Note: the PDK is modified. The flow below ran on IHP SG13G2 with a modified .lib file, in which the cells' delays, pin capacitances and power were randomly rescaled. The results are therefore not those of the original IHP SG13G2. The other PDK files (.lef, .gds, wire RC) are unchanged.

**src/rtl/rr_pkt_arbiter.sv**
```systemverilog
// Round-robin grant arbiter with a registered, locked one-hot grant and a rotating priority pointer.
// Optional watchdog forced release is built when ARB_TIMEOUT_EN is defined.
module rr_pkt_arbiter #(
    parameter int ARB_NUM     = 8,
    parameter int TIMEOUT_CYC = 1024
) (
    input  logic                       iClk,
    input  logic                       iRst_n,
    input  logic [ARB_NUM-1:0]         iReq,
    input  logic                       iDone,
    output logic [ARB_NUM-1:0]         oGnt,
    output logic [$clog2(ARB_NUM)-1:0] oGntIdx,
    output logic                       oBusy,
    output logic                       oTimeout
);
    localparam int IDX_W = $clog2(ARB_NUM);

    if (ARB_NUM < 2 || ARB_NUM > 32 || TIMEOUT_CYC < 2) begin : g_bad_param
        $error("rr_pkt_arbiter: ARB_NUM must be 2..32 and TIMEOUT_CYC at least 2");
    end

    typedef enum logic {IDLE, BUSY} state_t;

    state_t             state, state_nx;
    logic [IDX_W-1:0]   ptr, ptr_nx, ptr_rel, sel_ptr, win_idx, idx_nx;
    logic [IDX_W:0]     cand;
    logic [ARB_NUM-1:0] gnt_nx;
    logic               win_vld, force_rel, release_now, load;

    // Pointer the owner hands over to on release; owner ARB_NUM-1 wraps to 0.
    assign ptr_rel = (oGntIdx == IDX_W'(ARB_NUM - 1)) ? '0 : oGntIdx + 1'b1;
    assign sel_ptr = (state == BUSY) ? ptr_rel : ptr;

    // Rotating priority scan starting at sel_ptr.
    always_comb begin
        win_vld = 1'b0;
        win_idx = '0;
        cand    = '0;
        for (int i = 0; i < ARB_NUM; i++) begin
            cand = {1'b0, sel_ptr} + (IDX_W+1)'(i);
            if (cand >= (IDX_W+1)'(ARB_NUM))
                cand = cand - (IDX_W+1)'(ARB_NUM);
            if (!win_vld && iReq[cand[IDX_W-1:0]]) begin
                win_vld = 1'b1;
                win_idx = cand[IDX_W-1:0];
            end
        end
    end

`ifdef ARB_TIMEOUT_EN
    localparam int CNT_W = $clog2(TIMEOUT_CYC) + 1;
    logic [CNT_W-1:0] cnt, cnt_nx;
    logic             tout_q;

    assign force_rel = (state == BUSY) && !iDone && (cnt == CNT_W'(TIMEOUT_CYC - 1));
    assign cnt_nx    = (state_nx == BUSY && !load) ? cnt + 1'b1 : '0;
    assign oTimeout  = tout_q;

    always_ff @(posedge iClk) begin
        if (!iRst_n) begin
            cnt    <= '0;
            tout_q <= 1'b0;
        end else begin
            cnt    <= cnt_nx;
            tout_q <= force_rel;
        end
    end
`else
    assign force_rel = 1'b0;
    assign oTimeout  = 1'b0;
`endif

    assign release_now = (state == BUSY) && (iDone || force_rel);
    assign oBusy       = (state == BUSY);

    always_comb begin
        state_nx = state;
        gnt_nx   = oGnt;
        idx_nx   = oGntIdx;
        ptr_nx   = ptr;
        load     = 1'b0;
        case (state)
            IDLE: begin
                if (win_vld) begin
                    state_nx = BUSY;
                    load     = 1'b1;
                end
            end
            BUSY: begin
                if (release_now) begin
                    ptr_nx = ptr_rel;
                    if (win_vld) begin
                        load = 1'b1;
                    end else begin
                        state_nx = IDLE;
                        gnt_nx   = '0;
                        idx_nx   = '0;
                    end
                end
            end
            default: state_nx = IDLE;
        endcase
        if (load) begin
            gnt_nx = ARB_NUM'(1) << win_idx;
            idx_nx = win_idx;
        end
    end

    always_ff @(posedge iClk) begin
        if (!iRst_n) begin
            state   <= IDLE;
            oGnt    <= '0;
            oGntIdx <= '0;
            ptr     <= '0;
        end else begin
            state   <= state_nx;
            oGnt    <= gnt_nx;
            oGntIdx <= idx_nx;
            ptr     <= ptr_nx;
        end
    end
endmodule

```
**config.mk**
```make
export PLATFORM = ihp-sg13g2
export DESIGN_NAME = rr_pkt_arbiter
export DESIGN_NICKNAME = d
export VERILOG_FILES = /design/src/rtl/rr_pkt_arbiter.sv
export SDC_FILE = /design/constraint.sdc
export NUM_CORES = 1
export LEC_CHECK = 0
export CAP_MARGIN = 0
export CORE_ASPECT_RATIO = 1.1
export CORE_MARGIN = 20
export CORE_UTILIZATION = 65
export CTS_CLUSTER_SIZE = 4
export DETAILED_ROUTE_END_ITERATION = 12
export DONT_BUFFER_PORTS = 1
export LIB_FILES = /design/modified/sg13g2_stdcell_typ_1p20V_25C.lib
export PLACE_DENSITY = 0.82
export SLEW_MARGIN = 25
export SYNTH_ARGS = -nofsm -noshare
export SYNTH_HDL_FRONTEND = slang
export SYNTH_SLANG_ARGS = --single-unit
export TNS_END_PERCENT = 100
```
**constraint.sdc**
```tcl
create_clock -name iClk -period 4.9 [get_ports iClk]
set_input_delay 0.98 -clock iClk [delete_from_list [all_inputs] [get_ports iClk]]
set_output_delay 0.98 -clock iClk [all_outputs]
set_load 0.02 [all_outputs]
```
**ihp-sg13g2_excerpts/config.mk**
```make
# From ihp-sg13g2/config.mk (excerpt)
# A value set with ?= is a default, which the design's own settings replace.
export DONT_USE_CELLS += \
sg13g2_lgcp_1 \
sg13g2_sighold \
sg13g2_slgcp_1 \
sg13g2_dfrbp_2
export CORE_MARGIN ?= 17.5
export PLACE_DENSITY ?= 0.65
export MIN_ROUTING_LAYER    ?= Metal2
export MAX_ROUTING_LAYER    ?= Metal5
```
**ihp-sg13g2_excerpts/tech.lef**
```lef
# From ihp-sg13g2/lef/sg13g2_tech.lef (excerpt)
LAYER Metal2
  TYPE ROUTING ;
  DIRECTION VERTICAL ;
  PITCH 0.48 ;
  WIDTH 0.20 ;
END Metal2
LAYER Metal3
  TYPE ROUTING ;
  DIRECTION HORIZONTAL ;
  PITCH 0.42 ;
  WIDTH 0.20 ;
END Metal3
LAYER Metal4
  TYPE ROUTING ;
  DIRECTION VERTICAL ;
  PITCH 0.48 ;
  WIDTH 0.20 ;
END Metal4
LAYER Metal5
  TYPE ROUTING ;
  DIRECTION HORIZONTAL ;
  PITCH 0.42 ;
  WIDTH 0.20 ;
END Metal5
# From ihp-sg13g2/lef/sg13g2_stdcell.lef (excerpt)
SITE CoreSite
  CLASS CORE ;
  SIZE 0.48 BY 3.78 ;
END CoreSite
```
**ihp-sg13g2_excerpts/setRC.tcl**
```tcl
# From ihp-sg13g2/setRC.tcl (excerpt)
# kohm/um and pF/um, for estimates until the routed wires are extracted.
set_layer_rc -layer Metal2 -resistance 2.53519E-03 -capacitance 1.69121E-04
set_layer_rc -layer Metal3 -resistance 1.54329E-03 -capacitance 1.82832E-04
set_layer_rc -layer Metal4 -resistance 6.31424E-04 -capacitance 1.66454E-04
set_layer_rc -layer Metal5 -resistance 6.84051E-04 -capacitance 8.57431E-05
set_wire_rc -signal -resistance 2.07259E-03 -capacitance 1.73072E-04
set_wire_rc -clock -resistance 2.48603E-03 -capacitance 1.44812E-04
```
**ihp-sg13g2_excerpts/modified/cells.lib**
```liberty
/* Modified .lib (not the original IHP SG13G2 values) */
/* An excerpt, not the whole library; the values are the modified ones that the flow read. It holds,
   for a selection of cell families, the type with the most instances after synthesis (run 1). Some
   cells of the worst setup path after synthesis (run 1) are included. Delay tables are given for
   some arcs of that path, cut to the rows and columns near its slews and loads. Where several
   tables fit an arc's edges, the slowest sets its delay; tables that set no delay on this path are
   left out. Further tables are examples, with their first few index points only. Other cells,
   attributes and tables are omitted. */
/* /design/modified/sg13g2_stdcell_typ_1p20V_25C.lib (modified) */
library (sg13g2_stdcell_typ_1p20V_25C) {
  delay_model : table_lookup;
  capacitive_load_unit (1,pf);
  leakage_power_unit : "1pW";
  time_unit : "1ns";
  voltage_unit : "1V";
  nom_voltage : 1.2;
  power_lut_template (POWER_7x7ds1) {
    variable_1 : input_transition_time;
    variable_2 : total_output_net_capacitance;
  }
  lu_table_template (TIMING_DELAY_7x7ds1) {
    variable_1 : input_net_transition;
    variable_2 : total_output_net_capacitance;
  }
  power_lut_template (passive_POWER_7x1ds1) {
    variable_1 : input_transition_time;
  }
  cell (sg13g2_a21oi_1) {
    area : 9.072;
    cell_leakage_power : 53.8042;
    pin (Y) {
      direction : "output";
      function : "!((A1*A2)+B1)";
      max_capacitance : 0.3;
    }
    pin (A1) {
      direction : "input";
      capacitance : 0.00364684;
    }
    pin (A2) {
      direction : "input";
      capacitance : 0.00368988;
    }
    pin (B1) {
      direction : "input";
      capacitance : 0.00348273;
    }
  }
  cell (sg13g2_a221oi_1) {
    area : 14.5152;
    pin (Y) {
      direction : "output";
      function : "!((A1*A2)+(B1*B2)+C1)";
      max_capacitance : 0.3;
      timing () {
        related_pin : "B2";
        timing_sense : negative_unate;
        timing_type : combinational;
        when : "(A1 * !A2 * B1 * !C1)";
        cell_rise (TIMING_DELAY_7x7ds1) {
          index_1 ("0.0186, 0.0966, 0.174");
          index_2 ("0.001, 0.0234, 0.039");
          values ( \
            "0.105189, 0.300762, 0.43527", \
            "0.133542, 0.330838, 0.465672", \
            "0.154339, 0.357054, 0.492052" \
          );
        }
      }
    }
    pin (A1) {
      direction : "input";
      capacitance : 0.00358953;
    }
    pin (A2) {
      direction : "input";
      capacitance : 0.00363299;
    }
    pin (B1) {
      direction : "input";
      capacitance : 0.00353868;
    }
    pin (B2) {
      direction : "input";
      capacitance : 0.00365491;
    }
    pin (C1) {
      direction : "input";
      capacitance : 0.00345564;
    }
  }
  cell (sg13g2_and2_1) {
    area : 9.072;
    cell_leakage_power : 105.96;
    pin (X) {
      direction : "output";
      function : "(A*B)";
      max_capacitance : 0.3;
      timing () {
        related_pin : "A";
        timing_sense : positive_unate;
        timing_type : combinational;
        cell_rise (TIMING_DELAY_7x7ds1) {
          index_1 ("0.0186, 0.0966, 0.174");
          index_2 ("0.001, 0.0234");
          values ( \
            "0.114032, 0.232341", \
            "0.169398, 0.289381", \
            "0.205731, 0.327135" \
          );
        }
      }
    }
    pin (A) {
      direction : "input";
      capacitance : 0.00292394;
    }
    pin (B) {
      direction : "input";
      capacitance : 0.00291654;
    }
  }
  cell (sg13g2_buf_1) {
    area : 7.2576;
    cell_leakage_power : 84.9441;
    pin (X) {
      direction : "output";
      function : "A";
      max_capacitance : 0.3;
    }
    pin (A) {
      direction : "input";
      capacitance : 0.00307821;
    }
  }
  cell (sg13g2_buf_8) {
    area : 23.5872;
    pin (X) {
      direction : "output";
      function : "A";
      max_capacitance : 2.4;
      timing () {
        related_pin : "A";
        timing_sense : positive_unate;
        timing_type : combinational;
        cell_rise (TIMING_DELAY_7x7ds1) {
          index_1 ("0.174, 0.3294");
          index_2 ("0.001, 0.1872");
          values ( \
            "0.197521, 0.324408", \
            "0.256919, 0.391259" \
          );
        }
      }
    }
    pin (A) {
      direction : "input";
      capacitance : 0.0116495;
    }
  }
  cell (sg13g2_dfrbpq_1) {
    area : 48.9888;
    cell_leakage_power : 464.57;
    pin (Q) {
      direction : "output";
      function : "IQ";
      max_capacitance : 0.3;
      timing () {
        related_pin : "CLK";
        timing_sense : non_unate;
        timing_type : rising_edge;
        cell_rise (TIMING_DELAY_7x7ds1) {
          index_1 ("0.0186, 0.0966, 0.174");
          index_2 ("0.039, 0.0648");
          values ( \
            "0.447634, 0.569094", \
            "0.512296, 0.633152", \
            "0.555454, 0.676291" \
          );
        }
      }
    }
    pin (CLK) {
      direction : "input";
      capacitance : 0.00312974;
      internal_power () {
        rise_power (passive_POWER_7x1ds1) {
          index_1 ("0.0186, 0.0966, 0.174");
          values ( \
            "0.00706995, 0.00682272, 0.00683962" \
          );
        }
      }
    }
    pin (D) {
      direction : "input";
      capacitance : 0.00160417;
    }
    pin (RESET_B) {
      direction : "input";
      capacitance : 0.00574793;
    }
    ff (IQ,IQN) {
      clear : "RESET_B'";
      clocked_on : "CLK";
      next_state : "D";
    }
  }
  cell (sg13g2_inv_1) {
    area : 5.4432;
    cell_leakage_power : 50.4026;
    pin (Y) {
      direction : "output";
      function : "!(A)";
      max_capacitance : 0.3;
      timing () {
        related_pin : "A";
        timing_sense : negative_unate;
        timing_type : combinational;
        cell_rise (TIMING_DELAY_7x7ds1) {
          index_1 ("0.0186, 0.0966");
          index_2 ("0.001, 0.0234, 0.039");
          values ( \
            "0.0281736, 0.116309, 0.175548", \
            "0.0545718, 0.174509, 0.236109" \
          );
        }
      }
    }
    pin (A) {
      direction : "input";
      capacitance : 0.00298215;
    }
  }
  cell (sg13g2_mux2_1) {
    area : 18.144;
    cell_leakage_power : 135.486;
    pin (X) {
      direction : "output";
      function : "(!S*A0)+(S*A1)";
      max_capacitance : 0.3;
      timing () {
        related_pin : "S";
        timing_sense : negative_unate;
        timing_type : combinational;
        when : "(A0 * !A1)";
        cell_fall (TIMING_DELAY_7x7ds1) {
          index_1 ("0.174, 0.3294, 0.6408");
          index_2 ("0.001, 0.0234");
          values ( \
            "0.249313, 0.334307", \
            "0.288679, 0.373794", \
            "0.346258, 0.431404" \
          );
        }
      }
      internal_power () {
        related_pin : "S";
        rise_power (POWER_7x7ds1) {
          index_1 ("0.0186, 0.0966");
          index_2 ("0.001, 0.0234, 0.039");
          values ( \
            "0.010166, 0.0105923, 0.0106231", \
            "0.0100637, 0.0104683, 0.0105337" \
          );
        }
      }
    }
    pin (A0) {
      direction : "input";
      capacitance : 0.00394838;
    }
    pin (A1) {
      direction : "input";
      capacitance : 0.00409615;
    }
    pin (S) {
      direction : "input";
      capacitance : 0.00717144;
    }
  }
  cell (sg13g2_nand2_1) {
    area : 7.2576;
    cell_leakage_power : 75.5584;
    pin (Y) {
      direction : "output";
      function : "!(A*B)";
      max_capacitance : 0.3;
      timing () {
        related_pin : "A";
        timing_sense : negative_unate;
        timing_type : combinational;
        cell_fall (TIMING_DELAY_7x7ds1) {
          index_1 ("0.0186, 0.0966, 0.174");
          index_2 ("0.001, 0.0234");
          values ( \
            "0.0497463, 0.204834", \
            "0.0873365, 0.273238", \
            "0.108525, 0.331977" \
          );
        }
      }
    }
    pin (A) {
      direction : "input";
      capacitance : 0.00435775;
    }
    pin (B) {
      direction : "input";
      capacitance : 0.00449696;
    }
  }
  cell (sg13g2_nor2_1) {
    area : 7.2576;
    cell_leakage_power : 84.582;
    pin (Y) {
      direction : "output";
      function : "!(A+B)";
      max_capacitance : 0.3;
    }
    pin (A) {
      direction : "input";
      capacitance : 0.00331434;
    }
    pin (B) {
      direction : "input";
      capacitance : 0.00318178;
    }
  }
  cell (sg13g2_nor4_2) {
    area : 21.7728;
    pin (Y) {
      direction : "output";
      function : "!(A+B+C+D)";
      max_capacitance : 0.6;
      timing () {
        related_pin : "C";
        timing_sense : negative_unate;
        timing_type : combinational;
        cell_rise (TIMING_DELAY_7x7ds1) {
          index_1 ("0.3294, 0.6408, 1.263");
          index_2 ("0.001, 0.0468, 0.078");
          values ( \
            "0.263181, 0.797084, 1.11682", \
            "0.314878, 0.949416, 1.28781", \
            "0.394058, 1.18608, 1.57566" \
          );
        }
      }
    }
    pin (A) {
      direction : "input";
      capacitance : 0.00627718;
    }
    pin (B) {
      direction : "input";
      capacitance : 0.0062317;
    }
    pin (C) {
      direction : "input";
      capacitance : 0.00618255;
    }
    pin (D) {
      direction : "input";
      capacitance : 0.00603203;
    }
  }
  cell (sg13g2_o21ai_1) {
    area : 9.072;
    cell_leakage_power : 100.046;
    pin (Y) {
      direction : "output";
      function : "!((A1+A2)*B1)";
      max_capacitance : 0.3;
      timing () {
        related_pin : "B1";
        timing_sense : negative_unate;
        timing_type : combinational;
        when : "(!A1 * A2)";
        cell_rise (TIMING_DELAY_7x7ds1) {
          index_1 ("0.0186, 0.0966, 0.174, 0.3294");
          index_2 ("0.001, 0.0234");
          values ( \
            "0.0330262, 0.130867", \
            "0.0629899, 0.185543", \
            "0.0787655, 0.231147", \
            "0.101124, 0.304386" \
          );
        }
      }
      internal_power () {
        related_pin : "B1";
        rise_power (POWER_7x7ds1) {
          index_1 ("0.0186, 0.0966");
          index_2 ("0.001, 0.0234");
          values ( \
            "0.0017434, 0.00227209", \
            "0.00158552, 0.00202911" \
          );
        }
      }
    }
    pin (A1) {
      direction : "input";
      capacitance : 0.00357384;
    }
    pin (A2) {
      direction : "input";
      capacitance : 0.00354104;
    }
    pin (B1) {
      direction : "input";
      capacitance : 0.00340221;
    }
  }
  cell (sg13g2_or2_1) {
    area : 9.072;
    cell_leakage_power : 56.2985;
    pin (X) {
      direction : "output";
      function : "(A+B)";
      max_capacitance : 0.3;
      timing () {
        related_pin : "A";
        timing_sense : positive_unate;
        timing_type : combinational;
        cell_rise (TIMING_DELAY_7x7ds1) {
          index_1 ("0.0186, 0.0966");
          index_2 ("0.001, 0.0234");
          values ( \
            "0.0721494, 0.156596", \
            "0.119719, 0.204836" \
          );
        }
      }
    }
    pin (A) {
      direction : "input";
      capacitance : 0.00264156;
    }
    pin (B) {
      direction : "input";
      capacitance : 0.00245792;
    }
  }
  cell (sg13g2_tiehi) {
    area : 7.2576;
    cell_leakage_power : 47.6142;
    pin (L_HI) {
      direction : "output";
      function : "1";
    }
  }
  cell (sg13g2_xnor2_1) {
    area : 14.5152;
    cell_leakage_power : 107.122;
    pin (Y) {
      direction : "output";
      function : "!(A^B)";
      max_capacitance : 0.3;
      timing () {
        related_pin : "A";
        timing_sense : non_unate;
        timing_type : combinational;
        cell_rise (TIMING_DELAY_7x7ds1) {
          index_1 ("0.0186, 0.0966");
          index_2 ("0.001, 0.0234");
          values ( \
            "0.0620116, 0.212513", \
            "0.0934091, 0.249185" \
          );
        }
      }
    }
    pin (A) {
      direction : "input";
      capacitance : 0.00646506;
    }
    pin (B) {
      direction : "input";
      capacitance : 0.00585156;
    }
  }
}
```
Results with the modified .lib:
# [Use of the excerpt's cells after synthesis (run 1)]
[synth_cell_usage] cell_type="nand2_1" n=34 total_area_um2=246.8
[synth_cell_usage] cell_type="o21ai_1" n=28 total_area_um2=254.0
[synth_cell_usage] cell_type="nor2_1" n=19 total_area_um2=137.9
[synth_cell_usage] cell_type="a21oi_1" n=17 total_area_um2=154.2
[synth_cell_usage] cell_type="mux2_1" n=16 total_area_um2=290.3
[synth_cell_usage] cell_type="dfrbpq_1" n=15 total_area_um2=734.8
[synth_cell_usage] cell_type="inv_1" n=9 total_area_um2=49.0
[synth_cell_usage] cell_type="a221oi_1" n=7 total_area_um2=101.6
[synth_cell_usage] cell_type="and2_1" n=6 total_area_um2=54.4
[synth_cell_usage] cell_type="buf_1" n=6 total_area_um2=43.5
[synth_cell_usage] cell_type="xnor2_1" n=4 total_area_um2=58.1
[synth_cell_usage] cell_type="or2_1" n=4 total_area_um2=36.3
[synth_cell_usage] cell_type="buf_8" n=2 total_area_um2=47.2
[synth_cell_usage] cell_type="nor4_2" n=1 total_area_um2=21.8
[synth_cell_usage] cell_type="tiehi" n=1 total_area_um2=7.3
[synth_cell_usage] cell_type="types not in the excerpt (20)" n=81 total_area_um2=1037.5
[synth_cell_usage] cell_type="total" n=250 total_area_um2=3274.7

# [Cell delays on the worst setup path before layout (run 1)]
# OpenSTA, ideal clock, no wires.
[synth_path_start] kind="register to register" launch_clock_arrival_ns=0.0000
[synth_path_arcs] cell_type="dfrbpq_1" pins="CLK -> Q" edge_in_out="rise -> rise" in_slew_ns=0.0000 fanout=5 output_load_pF=0.0442 arc_delay_ns=0.4566
[synth_path_arcs] cell_type="buf_8" pins="A -> X" edge_in_out="rise -> rise" in_slew_ns=0.3150 fanout=10 output_load_pF=0.0384 arc_delay_ns=0.2783
[synth_path_arcs] cell_type="nand2_1" pins="A -> Y" edge_in_out="rise -> fall" in_slew_ns=0.0756 fanout=4 output_load_pF=0.0173 arc_delay_ns=0.2062
[synth_path_arcs] cell_type="nand2_1" pins="B -> Y" edge_in_out="fall -> rise" in_slew_ns=0.2290 fanout=6 output_load_pF=0.0309 arc_delay_ns=0.3519
[synth_path_arcs] cell_type="mux2_1" pins="S -> X" edge_in_out="rise -> fall" in_slew_ns=0.2857 fanout=2 output_load_pF=0.0074 arc_delay_ns=0.3021
[synth_path_arcs] cell_type="a221oi_1" pins="B2 -> Y" edge_in_out="fall -> rise" in_slew_ns=0.0610 fanout=4 output_load_pF=0.0167 arc_delay_ns=0.2583
[synth_path_arcs] cell_type="nand4_1" pins="B -> Y" edge_in_out="rise -> fall" in_slew_ns=0.2694 fanout=6 output_load_pF=0.0224 arc_delay_ns=0.5549
[synth_path_arcs] cell_type="nor4_2" pins="C -> Y" edge_in_out="fall -> rise" in_slew_ns=0.4895 fanout=3 output_load_pF=0.0134 arc_delay_ns=0.4479
[synth_path_arcs] cell_type="nor2b_2" pins="A -> Y" edge_in_out="rise -> fall" in_slew_ns=0.3839 fanout=5 output_load_pF=0.0217 arc_delay_ns=0.2326
[synth_path_arcs] cell_type="nor2_2" pins="A -> Y" edge_in_out="fall -> rise" in_slew_ns=0.1771 fanout=9 output_load_pF=0.0421 arc_delay_ns=0.3755
[synth_path_arcs] cell_type="nand2_1" pins="B -> Y" edge_in_out="rise -> fall" in_slew_ns=0.3380 fanout=1 output_load_pF=0.0033 arc_delay_ns=0.1801
[synth_path_arcs] cell_type="o21ai_1" pins="B1 -> Y" edge_in_out="fall -> rise" in_slew_ns=0.1160 fanout=1 output_load_pF=0.0016 arc_delay_ns=0.0704
[synth_path_end] arrival_ns=3.7148 required_time_ns=4.6593 setup_slack_ns=0.9445

Results with the modified .lib:
==> run metrics, run 1 <==
pre-CTS WS=about 0.44 ns; Main synth FF type=dfrbpq_1; GR Util All Layers=under 10%; DR pass1 iterations=4; clock-pin transition on the worst setup and hold timing paths=0.09 ns; CP Data Arrival Time=4.69 ns; Final Instance Area=about 3400 um^2; n_diodes=0; largest net degree at the start of global routing=10; worst hold margin=slightly below 0.6 ns; initial antenna violation count=0; Vias=1950; Hold Buf Count CTS=0; Placed Area=3380 um^2; most common cell in the netlist=nand2_1; hold wc startpoint=ptr[1]; post-synthesis sequential area ratio=22.4%; Final HPWL DP=5680 um; port bufs=0; max frequency=219 MHz; CTS tree=done; Final Hold Vio Count=0; worst-margin pin slew=about 0.48 ns; layout cell share with drive strength beyond 1=4.30%; FF+latch count, synth=15; Final TNS setup=0 ns; WL Metal4=576 um; Clock Path Buffers=2; CP Launch Type=flop; Hold Crit Depth=2; area delta synth->final=5.26%; Syn. warnings=1; Rel. slew slack=80.9%; Syn Inst Count=250; pwr/cell area=135 nW/um^2; Skew-Pair Late Insertion Delay=0.36 ns; r2r setup slk=0.33 ns; drt via density=between 6 and 7; H-tree depth=2; wire length on Metal3=2860 um; fin. max-slew vios=0; Peak VDD IR=0.00164 V; Layout Nets=291; CTS buffer count=5; placed cell count=272; clock sinks=15; Static Leakage=71.9 nW; critical path required time=5.02 ns; tap cells=0; root buffer cell=buf_2; post-synth top area share=approximately 22%; vias in the first global route=between 1500 and 2000; non-filler instance count after layout=279; first-pass GRT wire length=11100 um; worst min-delay path endpoint=ptr[1]; Setup Skew=0.0158 ns; Core ar.=4570 um^2; Post-Route Utilization=between 70% and 80%; crit path capture type=flop; Final WS setup=0.327 ns; die area=12300 um^2; largest cells by area after synthesis=dfrbpq_1, mux2_1, o21ai_1, nand2_1, mux4_1; Starting DRT DRC Count=roughly 140; final total power=between 0.4 and 0.5 mW; R2R depth=12; Post-DRT Antenna Nets=0; Netlist cell types=35; Cell Area, Synth=3270 um^2; RSZ-0062 raised after global routing=no; Syn Area/Cell=approximately 13 um^2; Final Cycle Share=between 90 and 100%; reg2reg start=oGntIdx[0]; GRT overflow=0; crit path max fanout=8; WL/cell=24.6 um; I/O Pins=24; final period demand of the worst path=about 4.6 ns; Starting Density=71.6%; most frequent cells after synthesis=nand2_1, o21ai_1, nor2_1; num rows=18; post-route DRC violation count=0; max-cap viol count=0; CP Class=reg2reg; drt total wl=6870 um; status=finished clean; FF-to-FF End=oGnt[6]; placer congestion estimate=0.600; max-fanout violation count=0; hold crit path type=reg2reg; # setup viols final=0; area leader, netlist=dfrbpq_1; Die H=114 um; Die Wd=108 um; DRT Metal2 WL=3430 um
## worst max-delay path by stage
stage	to	startpoint	slack [ns]	depth (start not counted)
floorplan	oGntIdx[1]	oGntIdx[0]	0.94	11
global placement	oGnt[2]	oGntIdx[0]	0.60	12
detailed placement	oGnt[6]	oGntIdx[0]	0.44	11
CTS	oGnt[6]	oGntIdx[0]	0.37	11
global route	oGnt[0]	oGntIdx[0]	0.03	12
finish	oGnt[6]	oGntIdx[0]	0.33	12
## per-layer routing
layer   global-route usage [%]  part of all wire, %
Metal5                       0                    0
Metal4                   0.639                  8.4
Metal3                    11.7                   42
Metal2                    21.3                   50
## power by group
| group | switching, mW | internal, mW |
|---|---|---|
| logic | 0.159 | 0.107 |
| clock network | 0.0296 | 0.0250 |
| registers | 0.0233 | 0.120 |
## placed cells by master (no fill, tap or decap), drive strengths merged, types with 5 or more instances in the layout
cell type	instances
and3	5
tiehi	15
or2	5
mux2	16
mux4	6
a21oi	17
and2	6
dfrbpq	15
nand2b	10
a21o	5
o21ai	28
nor3	12
a22oi	8
buf	28
nor2	21
nand3b	8
inv	9
nand2	34
a221oi	7
nand3	5
## cell families after synthesis
kind of cell           count (synthesis)  share of synthesized area [%]
flip-flops                            15                           22.4
multiplexers                          22                           15.8
buffers and inverters                 22                           5.98
XOR/XNOR                               5                           2.22
AO/OA/AOI/OAI                         65                           20.2
other                                  2                          0.443
AND/OR/NAND/NOR                      119                           32.9
## area by class of cell
| type | instances | area, um^2 |
|---|---|---|
| Fill cell | 196 | 1120 |
| Timing Repair Buffer | 22 | 161 |
| Tie cell | 16 | 116 |
| Inverter | 9 | 49.0 |
| Sequential cell | 15 | 735 |
| Clock buffer | 6 | 52.6 |
| Multi-Input combinational cell | 211 | 2330 |
## registers in the layout, summed over array words and instances, names as in the netlist
register,cells
oBusy,1
oGnt,8
oGntIdx,3
ptr,3
## critical path, cell delays in order (launching register included)
cell and delay, ns:
dfrbpq_1 0.53, and2_1 0.37, nor2_2 0.38, buf_2 0.45, mux4_1 0.43, nor3_1 0.23, o21ai_1 0.35, nor4_2 0.47
nor2b_2 0.28, nor2_2 0.19, buf_1 0.38, nand2_1 0.20, o21ai_1 0.08
## repair_timing
action | CTS | global route
endpoints found under the setup margin | 0 | 7
gates resized for setup | 0 | 1
setup buffers | 0 | 1
No activity file was read; power rests on OpenSTA's default activity.
==> run 2, diff against run 1 <==
--- a/config.mk
+++ b/config.mk
@@ -6,14 +6,16 @@
 export NUM_CORES = 1
 export LEC_CHECK = 0
 export CAP_MARGIN = 0
+export CELL_PAD_IN_SITES_DETAIL_PLACEMENT = 1
+export CELL_PAD_IN_SITES_GLOBAL_PLACEMENT = 2
 export CORE_ASPECT_RATIO = 1.1
 export CORE_MARGIN = 20
-export CORE_UTILIZATION = 65
+export CORE_UTILIZATION = 40
 export CTS_CLUSTER_SIZE = 4
 export DETAILED_ROUTE_END_ITERATION = 12
 export DONT_BUFFER_PORTS = 1
 export LIB_FILES = /design/modified/sg13g2_stdcell_typ_1p20V_25C.lib
-export PLACE_DENSITY = 0.82
+export PLACE_DENSITY_LB_ADDON = 0.1
 export SLEW_MARGIN = 25
 export SYNTH_ARGS = -nofsm -noshare
 export SYNTH_HDL_FRONTEND = slang
Results with the modified .lib:
==> run 2 against run 1 <==
Register-to-register slack better by 0.06 ns. Sequential share of layout area decreased by 0.39 points. Die area is 38% higher. Via count down 3.0%. Cell count is 1.4% higher. Fmax rose by 1.3%. First-iteration DRC count is 3.0% lower. Worst setup slack better by 0.060 ns.
==> run metrics, run 2 (synthesis gave the netlist of run 1 again) <==
Largest regs=oGnt (8), oGntIdx (3), ptr (3) (unchanged); crit path capture type=flop (unchanged); Starting Density=42.0% (was 71.6%); GR Util All Layers=6.57% (was 8.11%); Final TNS setup=0 ns (unchanged); slowest CP cell=dfrbpq_1 (unchanged); Post-DRT Antenna Nets=0 (unchanged); most used cell, CP=o21ai_1; max frequency=222 MHz (was 219 MHz); layout cell share with drive strength beyond 1=5.65% (was 4.30%); most frequent cells in the layout=nand2_1, o21ai_1, buf_1 (unchanged); WL Metal4=121 um (was 576 um); DRT Metal2 WL=4340 um (was 3430 um); Die Wd=126 um (was 108 um); worst hold margin=0.596 ns (was 0.592 ns); pwr/cell area=142 nW/um^2 (was 135 nW/um^2); critical path required time=5.01 ns (was 5.02 ns); I/O Pins=24 (unchanged); max FFs per register=8 (unchanged); Peak VDD IR=0.00404 V (was 0.00164 V); R2R depth=13 (was 12); CTS buffer count=5 (unchanged); # setup viols final=0 (unchanged); first-pass GRT wire length=12500 um (was 11100 um); tap cells=0 (unchanged); Final Hold Vio Count=0 (unchanged); Skew-Pair Late Insertion Delay=0.35 ns (was 0.36 ns); drt via density=6.68 (was 6.99); CP Class=reg2reg (unchanged); largest register by flop count=oGnt (unchanged); num rows=24 (was 18); max incr delay on CP=0.48 ns (was 0.53 ns); Clock Path Buffers=2 (unchanged); Final Instance Area=3510 um^2 (was 3450 um^2); worst-margin pin slew=0.640 ns (was 0.480 ns); max-fanout violation count=0 (unchanged); Hold Crit Depth=2 (unchanged); post-route DRC violation count=0 (unchanged); CP Data Arrival Time=4.62 ns (was 4.69 ns); final total power=0.499 mW (was 0.465 mW); crit path max fanout=8 (unchanged); Setup Skew=0.00582 ns (was 0.0158 ns); Hold Buf Count CTS=0 (unchanged); CP bufs+invs=3 (was 2); status=finished clean (unchanged); DR pass1 iterations=4 (unchanged); Rel. slew slack=74.5% (was 80.9%); H-tree depth=2 (unchanged); commonest non-fill, non-tap cell in the layout=nand2_1 (unchanged); Final HPWL DP=6500 um (was 5680 um); Layout Nets=295 (was 291); clock sinks=15 (unchanged); WL/cell=28.4 um (was 24.6 um); Worst path top cell family by delay=simple AND/OR/NAND/NOR gates (unchanged); largest net degree at the start of global routing=10 (unchanged); Static Leakage=200 nW (was 71.9 nW); Die H=135 um (was 114 um); Starting DRT DRC Count=131 (was 135); root buffer cell=buf_4 (was buf_2); port bufs=0 (unchanged); die area=17000 um^2 (was 12300 um^2); Final Cycle Share=92.1% (was 93.3%); clock-pin transition on the worst setup and hold timing paths=0.07 ns (was 0.09 ns); CTS tree=done (unchanged); CP Launch Type=flop (unchanged); fin. max-slew vios=0 (unchanged); hold crit path type=reg2reg (unchanged); Placed Area=3380 um^2 (about the same); Vias=1891 (was 1950); placer congestion estimate=0.483 (was 0.600); final period demand of the worst path=4.51 ns (was 4.57 ns); Core ar.=7790 um^2 (was 4570 um^2); drt total wl=8050 um (was 6870 um); area delta synth->final=7.20% (was 5.26%); n_diodes=0 (unchanged); initial antenna violation count=0 (unchanged); Cell Chain, Critical Path=buf_1 -> buf_1 -> buf_2 -> nand3b_1 -> o21ai_1 -> and2_1 -> nor3_1 -> o21ai_1 -> nor4_2 -> nand3b_1 -> nor4_1 -> nand2b_1 -> o21ai_1 (was and2_1 -> nor2_2 -> buf_2 -> mux4_1 -> nor3_1 -> o21ai_1 -> nor4_2 -> nor2b_2 -> nor2_2 -> buf_1 -> nand2_1 -> o21ai_1); vias in the first global route=1929 (was 1799); max-cap viol count=0 (unchanged); wire length on Metal3=3590 um (was 2860 um); GRT overflow=0 (unchanged); Levels on crit path=13 (was 12)
run 2: cell count changes in the layout (fill, tap and decap cells not counted), sizes merged:
cell,delta
buf,+4
run 2: timing repair:
action,CTS,global route
setup buffers,0,6
endpoints found under the setup margin,0,9
resized for setup,0,3
run 2: cell type report:
| cell class | instances | area, um^2 |
|---|---|---|
| Sequential cell | 15 | 735 |
| Multi-Input combinational cell | 211 | 2330 |
| Fill cell | 604 | 4280 |
| Clock buffer | 6 | 79.8 |
| Inverter | 9 | 49.0 |
| Tie cell | 16 | 116 |
| Timing Repair Buffer | 26 | 198 |
run 2: power by group:
part	switching (mW)	internal, mW
clock	0.0331	0.0446
sequential	0.0226	0.121
combinational	0.167	0.110
run 2: final timing paths:
kind               start       to  slack, ns
setup / recovery   oBusy  oGnt[2]       0.39
setup reg to reg   oBusy  oGnt[2]       0.39
hold / removal    ptr[1]   ptr[1]       0.60
hold reg to reg   ptr[1]   ptr[1]       0.60
run 2: per-stage QoR:
step | instances | util (%) | worst slack, ns
global route | 283 | 45.0 | -0.0214
global placement | 271 | 43.3 | 0.253
finish | 283 | 45.0 | 0.387
detailed placement | 271 | 43.3 | 0.175
floorplan | 264 | - | 0.945
CTS | 277 | 44.3 | 0.127
run 2: worst register-to-register path, stage delays in order (launching register included):
cell and delay [ns]:
dfrbpq_1 0.48, buf_1 0.34, buf_1 0.37, buf_2 0.36
nand3b_1 0.20, o21ai_1 0.26, and2_1 0.33, nor3_1 0.10
o21ai_1 0.36, nor4_2 0.27, nand3b_1 0.32, nor4_1 0.45
nand2b_1 0.28, o21ai_1 0.16
run 2: layer usage:
metal | track usage [%] | share of wire, % | vias to the layer above
Metal5 | 0 | 0 | -
Metal4 | 0 | 1.5 | 0
Metal3 | 10.1 | 45 | 21
Metal2 | 17.2 | 54 | 901
Metal1 | - | - | 969
